File: src/rtl/shift_count_controller.sv
// Serial timer sequencer: finds PATTERN on data, shifts in a DELAY_W-bit delay, times it, waits for ack.
// Define SHIFT_CTRL_ABORT_EN to add the abort input.
module shift_count_controller #(
   parameter logic [3:0] PATTERN          = 4'b1101,
   parameter int         DELAY_W          = 4,
   parameter int         CYCLES_PER_COUNT = 1000
) (
   input  logic               clk,
   input  logic               reset,
`ifdef SHIFT_CTRL_ABORT_EN
   input  logic               abort,
`endif
   input  logic               data,
   input  logic               ack,
   output logic               shift_ena,
   output logic               counting,
   output logic               done,
   output logic [DELAY_W-1:0] count
);

   localparam int CW = $clog2(CYCLES_PER_COUNT + 1);
   localparam int BW = (DELAY_W > 1) ? $clog2(DELAY_W) : 1;
   localparam logic [CW-1:0] CYC_LAST = CW'(CYCLES_PER_COUNT - 1);
   localparam logic [BW-1:0] BIT_LAST = BW'(DELAY_W - 1);

   typedef enum logic [1:0] {
      SEARCH   = 2'd0,
      SHIFT    = 2'd1,
      COUNT    = 2'd2,
      WAIT_ACK = 2'd3
   } state_t;

   state_t             state_r, state_s;
   logic [1:0]         det_r, det_s;
   logic [DELAY_W-1:0] delay_r, delay_s;
   logic [BW-1:0]      bit_r, bit_s;
   logic [CW-1:0]      cyc_r, cyc_s;
   logic [DELAY_W-1:0] count_r, count_s;
   logic               shift_ena_r, counting_r, done_r;
   logic               shift_ena_s, counting_s, done_s;
   logic               abort_s;
   logic [2:0]         prefix_s;
   logic [DELAY_W-1:0] shifted_s;

   // Longest PATTERN prefix that is a suffix of (matched prefix of length ph, then din); 4 = full match.
   function automatic logic [2:0] prefix_next(input logic [1:0] ph, input logic din);
      logic [3:0] s;
      logic [3:0] r;
      logic [2:0] best;
      s = PATTERN;
      s[2'd3 - ph] = din;
      r = s >> (2'd3 - ph);
      best = 3'd0;
      for (int l = 1; l <= 4; l++) begin
         if ((l <= int'(ph) + 1) && (((r ^ (PATTERN >> (4 - l))) & ~(4'hF << l)) == 4'h0)) begin
            best = 3'(l);
         end else begin
            best = best;
         end
      end
      return best;
   endfunction

`ifdef SHIFT_CTRL_ABORT_EN
   assign abort_s = abort;
`else
   assign abort_s = 1'b0;
`endif

   assign prefix_s  = prefix_next(det_r, data);
   assign shifted_s = DELAY_W'({delay_r, data});

   // State and datapath registers.
   always_ff @(posedge clk) begin
      if (reset) begin
         state_r <= SEARCH;
         det_r   <= 2'd0;
         delay_r <= '0;
         bit_r   <= '0;
         cyc_r   <= '0;
         count_r <= '0;
      end else begin
         state_r <= state_s;
         det_r   <= det_s;
         delay_r <= delay_s;
         bit_r   <= bit_s;
         cyc_r   <= cyc_s;
         count_r <= count_s;
      end
   end

   // Next-state and datapath update.
   always_comb begin
      state_s = state_r;
      det_s   = det_r;
      delay_s = delay_r;
      bit_s   = bit_r;
      cyc_s   = cyc_r;
      count_s = count_r;
      case (state_r)
         SEARCH: begin
            if (abort_s) begin
               det_s = 2'd0;
            end else if (prefix_s == 3'd4) begin
               state_s = SHIFT;
               det_s   = 2'd0;
               delay_s = '0;
               bit_s   = '0;
            end else begin
               det_s = prefix_s[1:0];
            end
         end
         SHIFT: begin
            if (abort_s) begin
               state_s = SEARCH;
               det_s   = 2'd0;
               count_s = '0;
               bit_s   = '0;
            end else if (bit_r == BIT_LAST) begin
               state_s = COUNT;
               delay_s = shifted_s;
               count_s = shifted_s;
               cyc_s   = '0;
               bit_s   = '0;
            end else begin
               delay_s = shifted_s;
               bit_s   = bit_r + BW'(1);
            end
         end
         COUNT: begin
            if (abort_s) begin
               state_s = SEARCH;
               det_s   = 2'd0;
               count_s = '0;
               cyc_s   = '0;
            end else if (cyc_r == CYC_LAST) begin
               cyc_s = '0;
               if (count_r == '0) begin
                  state_s = WAIT_ACK;
               end else begin
                  count_s = count_r - DELAY_W'(1);
               end
            end else begin
               cyc_s = cyc_r + CW'(1);
            end
         end
         WAIT_ACK: begin
            if (abort_s || ack) begin
               state_s = SEARCH;
               det_s   = 2'd0;
               count_s = '0;
            end else begin
               state_s = WAIT_ACK;
            end
         end
         default: begin
            state_s = SEARCH;
            det_s   = 2'd0;
            delay_s = '0;
            bit_s   = '0;
            cyc_s   = '0;
            count_s = '0;
         end
      endcase
   end

   // Output decode from the upcoming state, so the flags are registered yet aligned with the state.
   always_comb begin
      shift_ena_s = 1'b0;
      counting_s  = 1'b0;
      done_s      = 1'b0;
      case (state_s)
         SHIFT:    shift_ena_s = 1'b1;
         COUNT:    counting_s  = 1'b1;
         WAIT_ACK: done_s      = 1'b1;
         default:  shift_ena_s = 1'b0;
      endcase
   end

   // Output flag registers.
   always_ff @(posedge clk) begin
      if (reset) begin
         shift_ena_r <= 1'b0;
         counting_r  <= 1'b0;
         done_r      <= 1'b0;
      end else begin
         shift_ena_r <= shift_ena_s;
         counting_r  <= counting_s;
         done_r      <= done_s;
      end
   end

   assign shift_ena = shift_ena_r;
   assign counting  = counting_r;
   assign done      = done_r;
   assign count     = count_r;

endmodule

File: config.mk
export PLATFORM = ihp-sg13g2
export DESIGN_NAME = shift_count_controller
export DESIGN_NICKNAME = d
export VERILOG_FILES = /design/src/rtl/shift_count_controller.sv
export SDC_FILE = /design/constraint.sdc
export NUM_CORES = 1
export LEC_CHECK = 0
export BUFFER_PORTS_ARGS = -buffer_cell sg13g2_buf_2
export CORE_UTILIZATION = 59
export CTS_CLUSTER_DIAMETER = 120
export CTS_CLUSTER_SIZE = 4
export DETAILED_ROUTE_END_ITERATION = 10
export GPL_TIMING_DRIVEN = 0
export HOLD_SLACK_MARGIN = 0.05
export PLACE_DENSITY = 0.81
export SYNTH_ARGS = -nofsm -noshare
export SYNTH_HDL_FRONTEND = slang
export SYNTH_SLANG_ARGS = --single-unit
File: constraint.sdc
create_clock -name clk -period 1.5 [get_ports clk]
set_input_delay 0.225 -clock clk [delete_from_list [all_inputs] [get_ports clk]]
set_output_delay 0.225 -clock clk [all_outputs]
set_load 0.01 [all_outputs]
## Word level (Yosys, flattened, before mapping)

Cells that the tools add are included.

| word-level totals | value |
|---|---|
| bits in registers | 26 |
| word-level logic and storage cells | 93 |
| input port bits | 4 |

| operators by class | value |
|---|---|
| bitwise operators | 8 |
| eq/ne operators | 14 |
| add/sub/neg operators | 5 |
| reductions and logical operators | 19 |
| multiplexer cells | 31 |
| shifts and indexed selects | 1 |
| $lt $le $gt $ge | 6 |

Operator list:

| cell | number |
|---|---|
| 3-bit by 32-bit less-or-equal comparator with 1-bit output (first input constant) | 2 |
| 2-bit by 32-bit less-or-equal comparator with 1-bit output (first input constant) | 1 |
| 2-bit two-way mux | 11 |
| 4-bit zero test | 5 |
| 10-bit two-way mux | 2 |
| 10-bit case mux with 2 select lines | 1 |
| 4-bit two-way mux | 4 |
| 4-bit case mux with 3 select lines | 1 |
| 10-bit by 1-bit adder with 10-bit output (second input constant) | 1 |
| 10-bit equality test (second input constant) | 1 |
| 2-bit equality test (second input constant) | 5 |
| 2-bit inequality test (second input constant) | 5 |
| 2-bit case mux with 2 select lines | 2 |
| 2-bit case mux with 4 select lines | 1 |
| 3-bit two-way mux | 2 |
| 3-bit inverter | 2 |
| 3-bit case mux with 2 select lines | 1 |
| 2-bit AND reduction | 3 |
| 1-bit logical AND | 5 |
| 1-bit two-way mux | 5 |
| 5-bit AND reduction | 1 |
| 2-bit by 1-bit equality test with 1-bit output (second input constant) | 2 |
| 2-bit inverter | 2 |
| 2-bit nonzero test | 2 |
| 16 further kinds | 17 |

## Longest topological paths before layout

Gate-level depths: netlist of run 1.

| logic depth | value |
|---|---|
| word-level depth | 20 |
| gate-level depth with buffers | 6 |
| depth with buffers taken out | 5 |

## Worst setup path before layout of run 1

No wires, ideal clock.

| timing path | value |
|---|---|
| kind | register to register |
| start | register cyc_r[0] |
| end | register count_r[0], in the netlist count[0] |
| stages on the path, launching flop included | 6 |
| library setup time | 138 ps |
| arrival | 1027 ps |
| buffers on the path | 0 |
| setup slack | 335 ps |
| cells stage by stage | dfrbpq_1 -> nand3_1 -> nor4_2 -> nand2_2 -> a21o_1 -> a221oi_1 |

| on the way | value |
|---|---|
| longest elaborated chain between the ends | 3 |

Ends and longest elaborated chain:

| what | line | source |
|---|---|---|
| from (decl) | 37 | `logic [CW-1:0] cyc_r, cyc_s;` |
| from (signal assigned) | 87 | `cyc_r <= cyc_s;` |
| 10-bit equality test | 136 | `end else if (cyc_r == CYC_LAST) begin` |
| 2-bit inequality test (no line) | n/a |  |
| 5-bit AND reduction (no line) | n/a |  |
| to (signal assigned) | 88 | `count_r <= count_s;` |
| to (decl) | 38 | `logic [DELAY_W-1:0] count_r, count_s;` |

No other way between the ends.
A chain may end at the register's enable or synchronous reset.

## Worst setup path in the final report of run 1

| timing path | value |
|---|---|
| start | register state_r[1] |
| end | register cyc_r[5] |

| on the way | value |
|---|---|
| longest elaborated chain between the ends | 3 |
| elaborated cells on any way between the ends | 6 |
| classes of those cells | 3 x eq/ne; 1 x mux; 2 x reduce/logical |

Ends and longest elaborated chain:

| what | line | source |
|---|---|---|
| from (decl) | 33 | `state_t state_r, state_s;` |
| from (signal assigned) | 83 | `state_r <= state_s;` |
| 2-bit by 1-bit equality test with 1-bit output / 2-bit equality test (equally long branches) | 100 | `case (state_r)` |
| 2-bit inequality test (no line) / 2-bit nonzero test (equally long branches) | n/a |  |
| 2-bit AND reduction (no line) | n/a |  |

Several ways; a longest one is shown, not always the timed one.

==> impl_summary.log, run 1 <==
INFO  metric globalRouteTotalUtil = 0.0669
INFO  metric postSynthCellCount = between 150 and 200
INFO  metric dr_total_vias = ~1300
INFO  metric post_synth.cell_area_avg = ~16 um^2
INFO  metric detail_route.wirelength = 4740 um
INFO  metric yosys.cell_types.count = 31
INFO  metric num_cts_buffers = 5
INFO  metric grt_first_pass_wirelength = 7930 um
INFO  metric diodes = 0
INFO  metric final_stage_net_count = 222
INFO  metric max_slew.worst_pin.slew = between 0.3 and 0.4 ns
INFO  metric cts.sinks = 26
INFO  metric run_status = completed
INFO  metric iter_0_drt_violations = 101
INFO  metric synthesis.area = around 2600 um^2
INFO  metric maximum_fanout_along_the_worst_path = 8
INFO  metric final_max_slew_viol_count = 0
INFO  metric slew-limit-headroom = 0.877
INFO  metric maxCapViolCount = 0
INFO  metric wl_per_cell = ~22 um
INFO  metric cp_data_arrival_time = 1.46 ns
INFO  metric final_antenna_net_count = 0
INFO  metric remaining_drc_errors = 0
INFO  metric layout-area-overhead-vs-synth = 16.0%
INFO  metric overflow = 0
INFO  metric floorplan.rows = 17
INFO  metric cp-end-kind = register
INFO  metric finClkSkew = between 0.008 and 0.009 ns
INFO  metric post-place-cells = roughly 210
INFO  metric fanout_violations = 0
INFO  metric hold_viol = 0
INFO  metric worstHoldPathCells = 3
INFO  metric non_filler_cell_area_final = 3050 um^2
INFO  metric reg2regPathDepth = 9
INFO  metric synth_seq_cells = 26
INFO  metric hold_path.class = in2reg
INFO  metric hp-start = data
INFO  metric final_cell_mix = dfrbpq_1 (26), tiehi (26), a21oi_1 (20), buf_2 (18), nor2_1 (17)
INFO  metric reg2reg_setup_slack = about 0.12 ns
INFO  metric critical_path.startpoint_type = register
INFO  metric setup-violations-final = 0
INFO  metric leakagePower = ~87 nW
INFO  metric tritoncts = built
INFO  metric timing.rr.end = cyc_r[5]
INFO  metric core = 4260 um^2
INFO  metric post-route-period-util = 0.917
INFO  metric p_per_area = 390 nW/um^2
INFO  metric timing_worst_setup_path_type = reg2reg
INFO  metric top_level_ports = 11
INFO  metric tapcell.inserted = 0
INFO  metric die_width = slightly above 100 um
INFO  metric pre_repair_dr_iteration_count = 4
INFO  metric path_clk_slew = about 0.080 ns
INFO  metric vdd.ir_drop.worst = approximately 0.0031 V
INFO  metric cp.required = approximately 1.6 ns
INFO  metric numPortBuffers = 10
INFO  metric drive_above_1_share = 0.133
INFO  metric grt_start_max_net_pins = 9
INFO  metric multiInputGateArea = between 1000 and 1500 um^2
INFO  metric regToRegStartpoint = state_r[1]
INFO  metric clk-insertion-delay-late = 0.20 ns
INFO  metric filler_cell_count = about 210
INFO  metric cts.path.max_buffers = 2
INFO  metric layout_min_cycle_time = 1.38 ns
INFO  metric count_of_placed_standard_cells_in_the_final_layout_fillers_left_out = 218
INFO  metric rsz0062_at_grt = true
INFO  metric antenna_found_initial = 0
INFO  metric gp_congestion = between 0.4 and 0.5
INFO  metric area_of_the_die = just over 10000 um^2
INFO  metric vias_per_cell = between 6 and 7
INFO  metric start_util = 0.618
INFO  metric first_global_vias = 1317
INFO  metric layout.core_utilization = 0.717
INFO  metric synthFlopType = dfrbpq_1
INFO  metric layout.area.seq = 1270 um^2
INFO  metric die-height = about 100 um
INFO  metric holdPathEnd = det_r[1]
INFO  metric synth.yosys.seq_area_share = 0.484
INFO  metric timing.fmax = about 730 MHz
INFO  metric placed_cell_area = 2960 um^2
INFO  metric ctsHtreeMaxLevel = 2
INFO  metric dp_hpwl = between 3000 and 4000 um
INFO  metric clock_root_buffer = buf_2
INFO  metric yosysWarnings = 1
==> critical path, stage by stage (launching register included) <==
cell and delay [ns]:
dfrbpq_1 0.20, buf_4 0.09, buf_1 0.14, inv_1 0.12, nor2_2 0.10, buf_2 0.15
nor2_2 0.08, buf_2 0.14, nor4_2 0.16, nor3_1 0.08
==> state kept, by name, indices dropped and copies added (netlist names) <==
signal,count
count,4
cyc_r,10
shift_ena,1
bit_r,2
det_r,2
counting,1
delay_r,3
done,1
state_r,2
==> kinds of logic after synthesis <==
kind of cell	Yosys count	share of synthesized area
compound gates	44	0.166
xor+xnor	2	0.0110
buf+inv	13	0.0524
flops	26	0.484
other cells	1	0.00276
simple gates	80	0.284
==> where the power goes <==
| part | internal, mW | total, mW | switching [mW] |
|---|---|---|---|
| sequential | 0.936 | 0.940 | 0.00374 |
| combinational | 0.0169 | 0.0421 | 0.0252 |
| clock | 0.0711 | 0.210 | 0.139 |
| total | 1.02 | 1.19 | 0.168 |
==> worst max-delay path by stage <==
stage          startpoint        to  cells past startpoint
2_1_floorplan    cyc_r[0]  count[0]                      5
3_3_place_gp     cyc_r[0]  count[0]                      5
3_5_place_dp   state_r[1]  cyc_r[5]                      9
4_1_cts        state_r[1]  cyc_r[5]                      9
5_1_grt          cyc_r[0]  cyc_r[9]                      5
6_report       state_r[1]  cyc_r[5]                      9
==> routing by layer <==
| metal | vias to the layer above | track usage | routed length [um] |
|---|---|---|---|
| Metal1 | 687 | - | - |
| Metal2 | 572 | 0.185 | 2590 |
| Metal3 | 65 | 0.0908 | 1780 |
| Metal4 | 2 | 0.00611 | 332 |
| Metal5 | - | 0 | 35 |
==> what timing repair did <==
action | in CTS | in global routing
setup buffers | 0 | 2
gates cloned | 0 | 0
setup endpoints to repair | 1 | 7
pin swaps | 0 | 1
hold buffers | 0 | 0
gates resized for setup | 2 | 2
==> per-stage QoR <==
step,power [mW],setup WS (ns),hold slack (ns),TNS [ns]
global placement,0.997,0.179,0.295,0
CTS,1.20,0.0276,0.250,0
finish,1.19,0.125,0.263,0
detailed placement,1.00,-0.00835,0.303,-0.00835
global route,1.23,-0.00351,0.257,-0.00351
floorplan,0.988,0.335,0.275,0
==> cell type report <==
| cell class | instances | share of cell area |
|---|---|---|
| repair buffers | 20 | 0.0553 |
| clock buffers | 5 | 0.0149 |
| multi-input cells | 126 | 0.402 |
| tie cells | 26 | 0.0618 |
| flip-flops and latches | 26 | 0.417 |
| inverters | 7 | 0.0125 |
| plain buffers | 6 | 0.0327 |
| clock inverters | 2 | 0.00357 |
==> cells in the mapped netlist (2+ instances only) <==
master    count  area, um^2
nor2_2        2        21.8
inv_1         7        38.1
a22oi_1       6        65.1
a221oi_1      3        43.5
nor2_1       18         131
a21o_1        3        38.1
a21oi_1      20         181
buf_1         2        14.5
nand3_1       5        45.4
nor2b_1       3        27.2
nand2b_1      6        54.4
nand4_1       3        32.7
and3_1        3        38.1
and2_1        4        36.3
buf_8         3        70.8
nor3_1       15         136
nand2_1       9        65.3
nand3b_1      5        63.5
o21ai_1      12         109
dfrbpq_1     26        1270
Power figures use the tool's default switching activity.
==> run 2: changes to the inputs <==
- SETUP_SLACK_MARGIN: unset -> 0.3
==> run 2 against run 1 <==
Against the previous run:
- total power is 0.47% higher
- largest cell class unchanged
- die area stayed put
- highest routed layer unchanged
- register-to-register slack better by 0.22 ns
==> impl_summary.log, run 2 (synthesis gave the netlist of run 1 again) <==
INFO  metric run_status = completed
INFO  metric tapcell.inserted = 0 (unchanged)
INFO  metric clk-insertion-delay-late = 0.21 ns (about the same)
INFO  metric floorplan.rows = 17 (unchanged)
INFO  metric clock_root_buffer = buf_2
INFO  metric registers.top_by_ff_count = cyc_r
INFO  metric first_global_vias = 1394 (+5.8%)
INFO  metric die_width = 102 um (unchanged)
INFO  metric gp_congestion = 0.469 (unchanged)
INFO  metric num_cts_buffers = 5 (unchanged)
INFO  metric critical_path.startpoint_type = register
INFO  metric grt_first_pass_wirelength = 8420 um (+6.2%)
INFO  metric leakagePower = 75.1 nW (-14%)
INFO  metric max_stage_delay = 0.22 ns (+0.02 ns)
INFO  metric hold_path.class = in2reg
INFO  metric cp.required = 1.57 ns (-0.02 ns)
INFO  metric regToRegStartpoint = cyc_r[9]
INFO  metric timing.fmax = 863 MHz (+19%)
INFO  metric iter_0_drt_violations = 112 (+11%)
INFO  metric layout-area-overhead-vs-synth = 27.4%
INFO  metric core = 4260 um^2 (unchanged)
INFO  metric grt_start_max_net_pins = 9 (unchanged)
INFO  metric final_stage_net_count = 250 (+13%)
INFO  metric maximum_fanout_along_the_worst_path = 7 (-1)
INFO  metric fanout_violations = 0 (unchanged)
INFO  metric wl_per_cell = 21.2 um (-2.6%)
INFO  metric final_cell_mix = buf_1 (31), tiehi (26), a21oi_1 (19), buf_2 (19), dfrbpq_1 (18)
INFO  metric vdd.ir_drop.worst = 0.00224 V (-27%)
INFO  metric overflow = 0 (unchanged)
INFO  metric top_layer = Metal5
INFO  metric timing_worst_setup_path_type = reg2reg
INFO  metric filler_cell_count = 181 (-14%)
INFO  metric final_antenna_net_count = 0 (unchanged)
INFO  metric maxCapViolCount = 0 (unchanged)
INFO  metric slew-limit-headroom = 0.883 (+0.00610)
INFO  metric cts.path.max_buffers = 2 (unchanged)
INFO  metric dr_wl_metal4 = 458 um (+38%)
INFO  metric hp-start = data
INFO  metric setup-violations-final = 0 (unchanged)
INFO  metric start_util = 0.618 (unchanged)
INFO  metric route.layer.metal2.wl = 2730 um (+5.7%)
INFO  metric dr_total_vias = 1468 (+11%)
INFO  metric critical-path-slowest-cell = dfrbpq_2
INFO  metric largest_reg_flops = 10 (unchanged)
INFO  metric path_clk_slew = 0.08 ns (about the same)
INFO  metric cp-end-kind = register
INFO  metric max_slew.worst_pin.slew = 0.292 ns (-0.0153 ns)
INFO  metric mostFrequentLayoutCell = buf_1
INFO  metric cts.sinks = 26 (unchanged)
INFO  metric setup.worst_path.start = cyc_r[9]
INFO  metric cp_data_arrival_time = 1.23 ns (-0.23 ns)
INFO  metric crit_chain = nand4_1, buf_2, nor4_2, buf_4, nand2_2, a21o_1, a221oi_1
INFO  metric pre_repair_dr_iteration_count = 4 (unchanged)
INFO  metric rsz0062_at_grt = true
INFO  metric ctsHtreeMaxLevel = 2 (unchanged)
INFO  metric antenna_found_initial = 0 (unchanged)
INFO  metric layout_min_cycle_time = 1.16 ns (-0.217 ns)
INFO  metric globalRouteTotalUtil = 0.0712 (+0.00428)
INFO  metric final_max_slew_viol_count = 0 (unchanged)
INFO  metric dp_hpwl = 3600 um (unchanged)
INFO  metric post-route-period-util = 0.772 (-0.144)
INFO  metric remaining_drc_errors = 0 (unchanged)
INFO  metric finClkSkew = 0.00829 ns (-0.0000111 ns)
INFO  metric hold_buffers = 0 (unchanged)
INFO  metric layout.core_utilization = 0.788 (+0.0703)
INFO  metric area_of_the_die = 10400 um^2 (unchanged)
INFO  metric hold_viol = 0 (unchanged)
INFO  metric detail_route.wirelength = 5210 um (+10%)
INFO  metric die-height = 102 um (unchanged)
INFO  metric metal3WireLength = 2010 um (+13%)
INFO  metric drive_above_1_share = 0.203 (+0.0702)
INFO  metric tritoncts = built
INFO  metric non_filler_cell_area_final = 3350 um^2 (+9.8%)
INFO  metric numPortBuffers = 10 (unchanged)
INFO  metric finalHoldWorstSlack = 0.260 ns (-0.00251 ns)
INFO  metric p_per_area = 357 nW/um^2 (-8.5%)
INFO  metric placed_cell_area = 2960 um^2 (unchanged)
INFO  metric fin_setup_tns = 0 ns (unchanged)
INFO  metric diodes = 0 (unchanged)
INFO  metric top_level_ports = 11 (unchanged)
INFO  metric vias_per_cell = 5.97 (-1.9%)
-- run 2: path summary, 6_finish.rpt --
kind,end,slack (ns),cells past startpoint
setup / recovery,count[0],0.34,7
hold / removal,delay_r[0],0.26,3
setup reg to reg,count[0],0.34,7
hold reg to reg,cyc_r[9],0.32,2
-- run 2: per-layer routing --
layer   vias up  GRT usage
Metal4        4    0.00845
Metal1      748          -
Metal2      643      0.199
Metal3       73     0.0939
Metal5        -          0
-- run 2: worst max-delay path: cells and delay by family, from the launching register on --
kind	cells	cell delay, ns
compound gates	2	0.25
buf+inv	2	0.27
flops	1	0.22
simple gates	3	0.28
-- run 2: power by group --
group	switching [mW]	internal, mW
Sequential	0.00374	0.937
Combinational	0.0260	0.0174
Clock	0.142	0.0712
Total	0.172	1.03
-- run 2: what timing repair did --
action | CTS | global route
resized for setup | 11 | 19
endpoints found under the setup margin | 16 | 16
pin swaps | 5 | 15
setup buffers | 12 | 18
hold endpoints to repair | 0 | 0
-- run 2: stage by stage --
stage	power (mW)	setup slack, ns	instances
6_report	1.20	0.341	246
5_1_grt	1.23	0.277	246
4_1_cts	1.20	0.295	228
3_5_place_dp	1.00	-0.00835	209
3_3_place_gp	0.997	0.179	201
2_1_floorplan	0.988	0.335	191
-- run 2: area by class of cell --
type	count	area, um^2	share of cell area
flip-flops and latches	26	1290	0.384
tie cells	26	189	0.0563
plain buffers	6	99.8	0.0298
multi-input cells	126	1260	0.376
inverters	7	39.9	0.0119
repair buffers	48	419	0.125
clock inverters	2	10.9	0.00325
clock buffers	5	45.4	0.0135
==> run 3: changes to the inputs <==
- clock period: 1.5 -> 1.2 ns (I/O delays scaled with it)
==> run 3 against run 2 <==
Against the previous run:
- the flow now finishes with violations (setup timing)
- global-route usage grew 0.22 points
- routed wire length rose by 18%
- first-iteration DRC count is 21% higher
- clock skew rose by 0.0054 ns
- sequential share of layout area down 3.3 points
- clock power grew 35%
- critical path depth unchanged
- fmax down 4.4%
- utilization rose by 7.5 points
- count of clock-buffer cells in the layout is 1 higher
- cell count up 5.3%
- total power increased by 28%
- largest power group unchanged
==> impl_summary.log, run 3 (synthesis gave the netlist of run 1 again) <==
INFO  metric run_status = complete, but fails checks
INFO  metric violations_in_the_final_reports = setup timing
INFO  metric cts.path.max_buffers = 2 (unchanged)
INFO  metric detail_route.wirelength = 6170 um (+18%)
INFO  metric core = 4260 um^2 (unchanged)
INFO  metric max_stage_delay = 0.21 ns (about the same)
INFO  metric drive_above_1_share = 0.301 (+0.0979)
INFO  metric clock_root_buffer = buf_2
INFO  metric cp.required = 1.29 ns (-0.28 ns)
INFO  metric remaining_drc_errors = 0 (unchanged)
INFO  metric setup_slack = -0.0120 ns (-0.353 ns)
INFO  metric hold_viol = 0 (unchanged)
INFO  metric regToRegStartpoint = cyc_r[7]
INFO  metric hp-start = reset
INFO  metric final_antenna_net_count = 0 (unchanged)
INFO  metric vias_per_cell = 6.32 (+6.0%)
INFO  metric comb_power_share = 0.044 (+0.008)
INFO  metric leakagePower = 67.1 nW (-11%)
INFO  metric reg2reg_setup_slack = -0.01 ns (-0.35 ns)
INFO  metric cp_data_arrival_time = 1.30 ns (+0.07 ns)
INFO  metric start_util = 0.618 (unchanged)
INFO  metric die_width = 102 um (unchanged)
INFO  metric power_frac_clock = 0.188 (+0.010)
INFO  metric die-height = 102 um (unchanged)
INFO  metric gp_congestion = 0.490 (+4.6%)
INFO  metric finalHoldWorstSlack = 0.195 ns (-0.0657 ns)
INFO  metric cp-end-kind = register
INFO  metric overflow = 0 (unchanged)
INFO  metric critical-path-slowest-cell = dfrbpq_2
INFO  metric mostFrequentLayoutCell = buf_1
INFO  metric rsz0062_at_grt = true
INFO  metric path_clk_slew = 0.09 ns (about the same)
INFO  metric placed_cell_area = 2970 um^2 (+0.37%)
INFO  metric ctsHtreeMaxLevel = 2 (unchanged)
INFO  metric hold_buffers = 0 (unchanged)
INFO  metric maximum_fanout_along_the_worst_path = 6 (-1)
INFO  metric dp_hpwl = 3440 um (-4.3%)
INFO  metric final_cell_mix = buf_1 (32), buf_2 (27), tiehi (26), dfrbpq_1 (17), a21oi_1 (15)
INFO  metric registers.top_by_ff_count = cyc_r
INFO  metric antenna_found_initial = 0 (unchanged)
INFO  metric grt_start_max_net_pins = 9 (unchanged)
INFO  metric sw_frac_of_total = 0.154 (+0.0104)
INFO  metric diodes = 0 (unchanged)
INFO  metric hold_path.class = in2reg
INFO  metric dpl_worst_slack = -0.120 ns (-0.112 ns)
INFO  metric post-route-period-util = 1.01 (+0.238)
INFO  metric worstHoldPathCells = 3 (unchanged)
INFO  metric reg2regPathDepth = 7 (unchanged)
INFO  metric finClkSkew = 0.0137 ns (+0.00539 ns)
INFO  metric globalRouteTotalUtil = 0.0733 (+0.00219)
INFO  metric numPortBuffers = 10 (unchanged)
INFO  metric area_of_the_die = 10400 um^2 (unchanged)
INFO  metric setup-violations-final = 1 (+1)
INFO  metric final_stage_net_count = 262 (+4.8%)
INFO  metric multiInputGateArea = 1340 um^2 (+6.5%)
INFO  metric tritoncts = built
INFO  metric dr_total_vias = 1638 (+12%)
INFO  metric largest_reg_flops = 10 (unchanged)
INFO  metric floorplan.rows = 17 (unchanged)
INFO  metric iter_0_drt_violations = 136 (+21%)
INFO  metric crit_chain = nand4_1, nor4_2, buf_4, buf_1, nand2_2, a21o_1, o21ai_1
INFO  metric critical_path.startpoint_type = register
INFO  metric maxCapViolCount = 0 (unchanged)
INFO  metric seqPwrFrac = 0.767 (-0.018)
INFO  metric final_max_slew_viol_count = 0 (unchanged)
INFO  metric p_per_area = 417 nW/um^2 (+17%)
INFO  metric critical-path-top-delay-family = simple AND/OR/NAND/NOR gates
INFO  metric layout-area-overhead-vs-synth = 39.5%
INFO  metric timing.fmax = 825 MHz (-4.4%)
INFO  metric layout_min_cycle_time = 1.21 ns (+0.0534 ns)
INFO  metric clk-insertion-delay-late = 0.22 ns (about the same)
INFO  metric num_cts_buffers = 5 (unchanged)
INFO  metric vdd.ir_drop.worst = 0.00615 V (+170%)
INFO  metric power.net_switching = 0.236 mW (+37%)
INFO  metric filler_cell_count = 136 (-25%)
INFO  metric p_int = 1.30 mW (+26%)
INFO  metric fanout_violations = 0 (unchanged)
INFO  metric grt_first_pass_wirelength = 8660 um (+2.9%)
INFO  metric non_filler_cell_area_final = 3670 um^2 (+9.5%)
INFO  metric worstPathBufferInverterCount = 2 (unchanged)
INFO  metric first_global_vias = 1481 (+6.2%)
INFO  metric max_slew.worst_pin.slew = 0.231 ns (-0.0614 ns)
INFO  metric pre_repair_dr_iteration_count = 4 (unchanged)
INFO  metric wl_per_cell = 23.8 um (+13%)
INFO  metric top_level_ports = 11 (unchanged)
INFO  metric layout.area.seq = 1290 um^2 (+0.14%)
INFO  metric timing.rr.end = state_r[0]
INFO  metric cts.sinks = 26 (unchanged)
INFO  metric slew-limit-headroom = 0.908 (+0.0245)
INFO  metric holdPathEnd = state_r[0]
INFO  metric tapcell.inserted = 0 (unchanged)
INFO  metric timing_worst_setup_path_type = reg2reg
## run 3: cell type report
type	instances	share of cell area
multi-input cells	126	0.366
flip-flops and latches	26	0.351
repair buffers	60	0.173
tie cells	26	0.0514
plain buffers	6	0.0301
clock buffers	6	0.0143
inverters	7	0.0109
clock inverters	2	0.00296
## run 3: worst reg2reg max path, stage by stage, from the launching register on
cell	delay (ns)
dfrbpq_2	0.21
nand4_1	0.21
nor4_2	0.16
buf_4	0.15
buf_1	0.08
nand2_2	0.04
a21o_1	0.14
o21ai_1	0.11
## run 3: timing repair
item                                    in CTS  in global routing
gates resized for setup                     32                 26
cloned                                       0                  0
pin swaps                                   20                 26
endpoints found under the setup margin      25                 26
setup buffers                               24                 18
## run 3: power by group through the flow
| stage | clock [mW] | sequential, mW | combinational, mW |
|---|---|---|---|
| final | 0.288 | 1.18 | 0.0681 |
| after floorplan | 0 | 1.20 | 0.0361 |
| after CTS | 0.291 | 1.17 | 0.0557 |
| after detailed placement | 0 | 1.20 | 0.0511 |
| after global routing | 0.326 | 1.17 | 0.0732 |
| after global placement | 0 | 1.20 | 0.0474 |
## run 3: stage by stage
| step | utilization | total power, mW | instances | TNS, ns |
|---|---|---|---|---|
| 6_report | 0.863 | 1.53 | 259 | -0.0120 |
| 5_1_grt | 0.863 | 1.57 | 259 | -0.506 |
| 4_1_cts | 0.803 | 1.52 | 241 | 0 |
| 3_5_place_dp | 0.699 | 1.25 | 209 | -0.770 |
| 3_3_place_gp | 0.685 | 1.25 | 201 | -0.287 |
| 2_1_floorplan | - | 1.24 | 191 | 0 |
## run 3: per-layer routing
metal	part of all wire	GRT usage	routed length (um)
Metal2	0.49	0.198	3010
Metal3	0.41	0.106	2520
Metal4	0.10	0.00329	646
Metal5	0.00049	0	3
## run 3: worst max-delay path by stage
stage,start,end,slack [ns],cells past startpoint
after global routing,cyc_r[7],state_r[0],-0.1,7
final,cyc_r[7],state_r[0],-0.01,7
after global placement,cyc_r[9],count[2],-0.08,5
after floorplan,cyc_r[9],count[0],0.08,5
after detailed placement,cyc_r[9],count[0],-0.12,5
after CTS,cyc_r[7],count[0],0.06,6
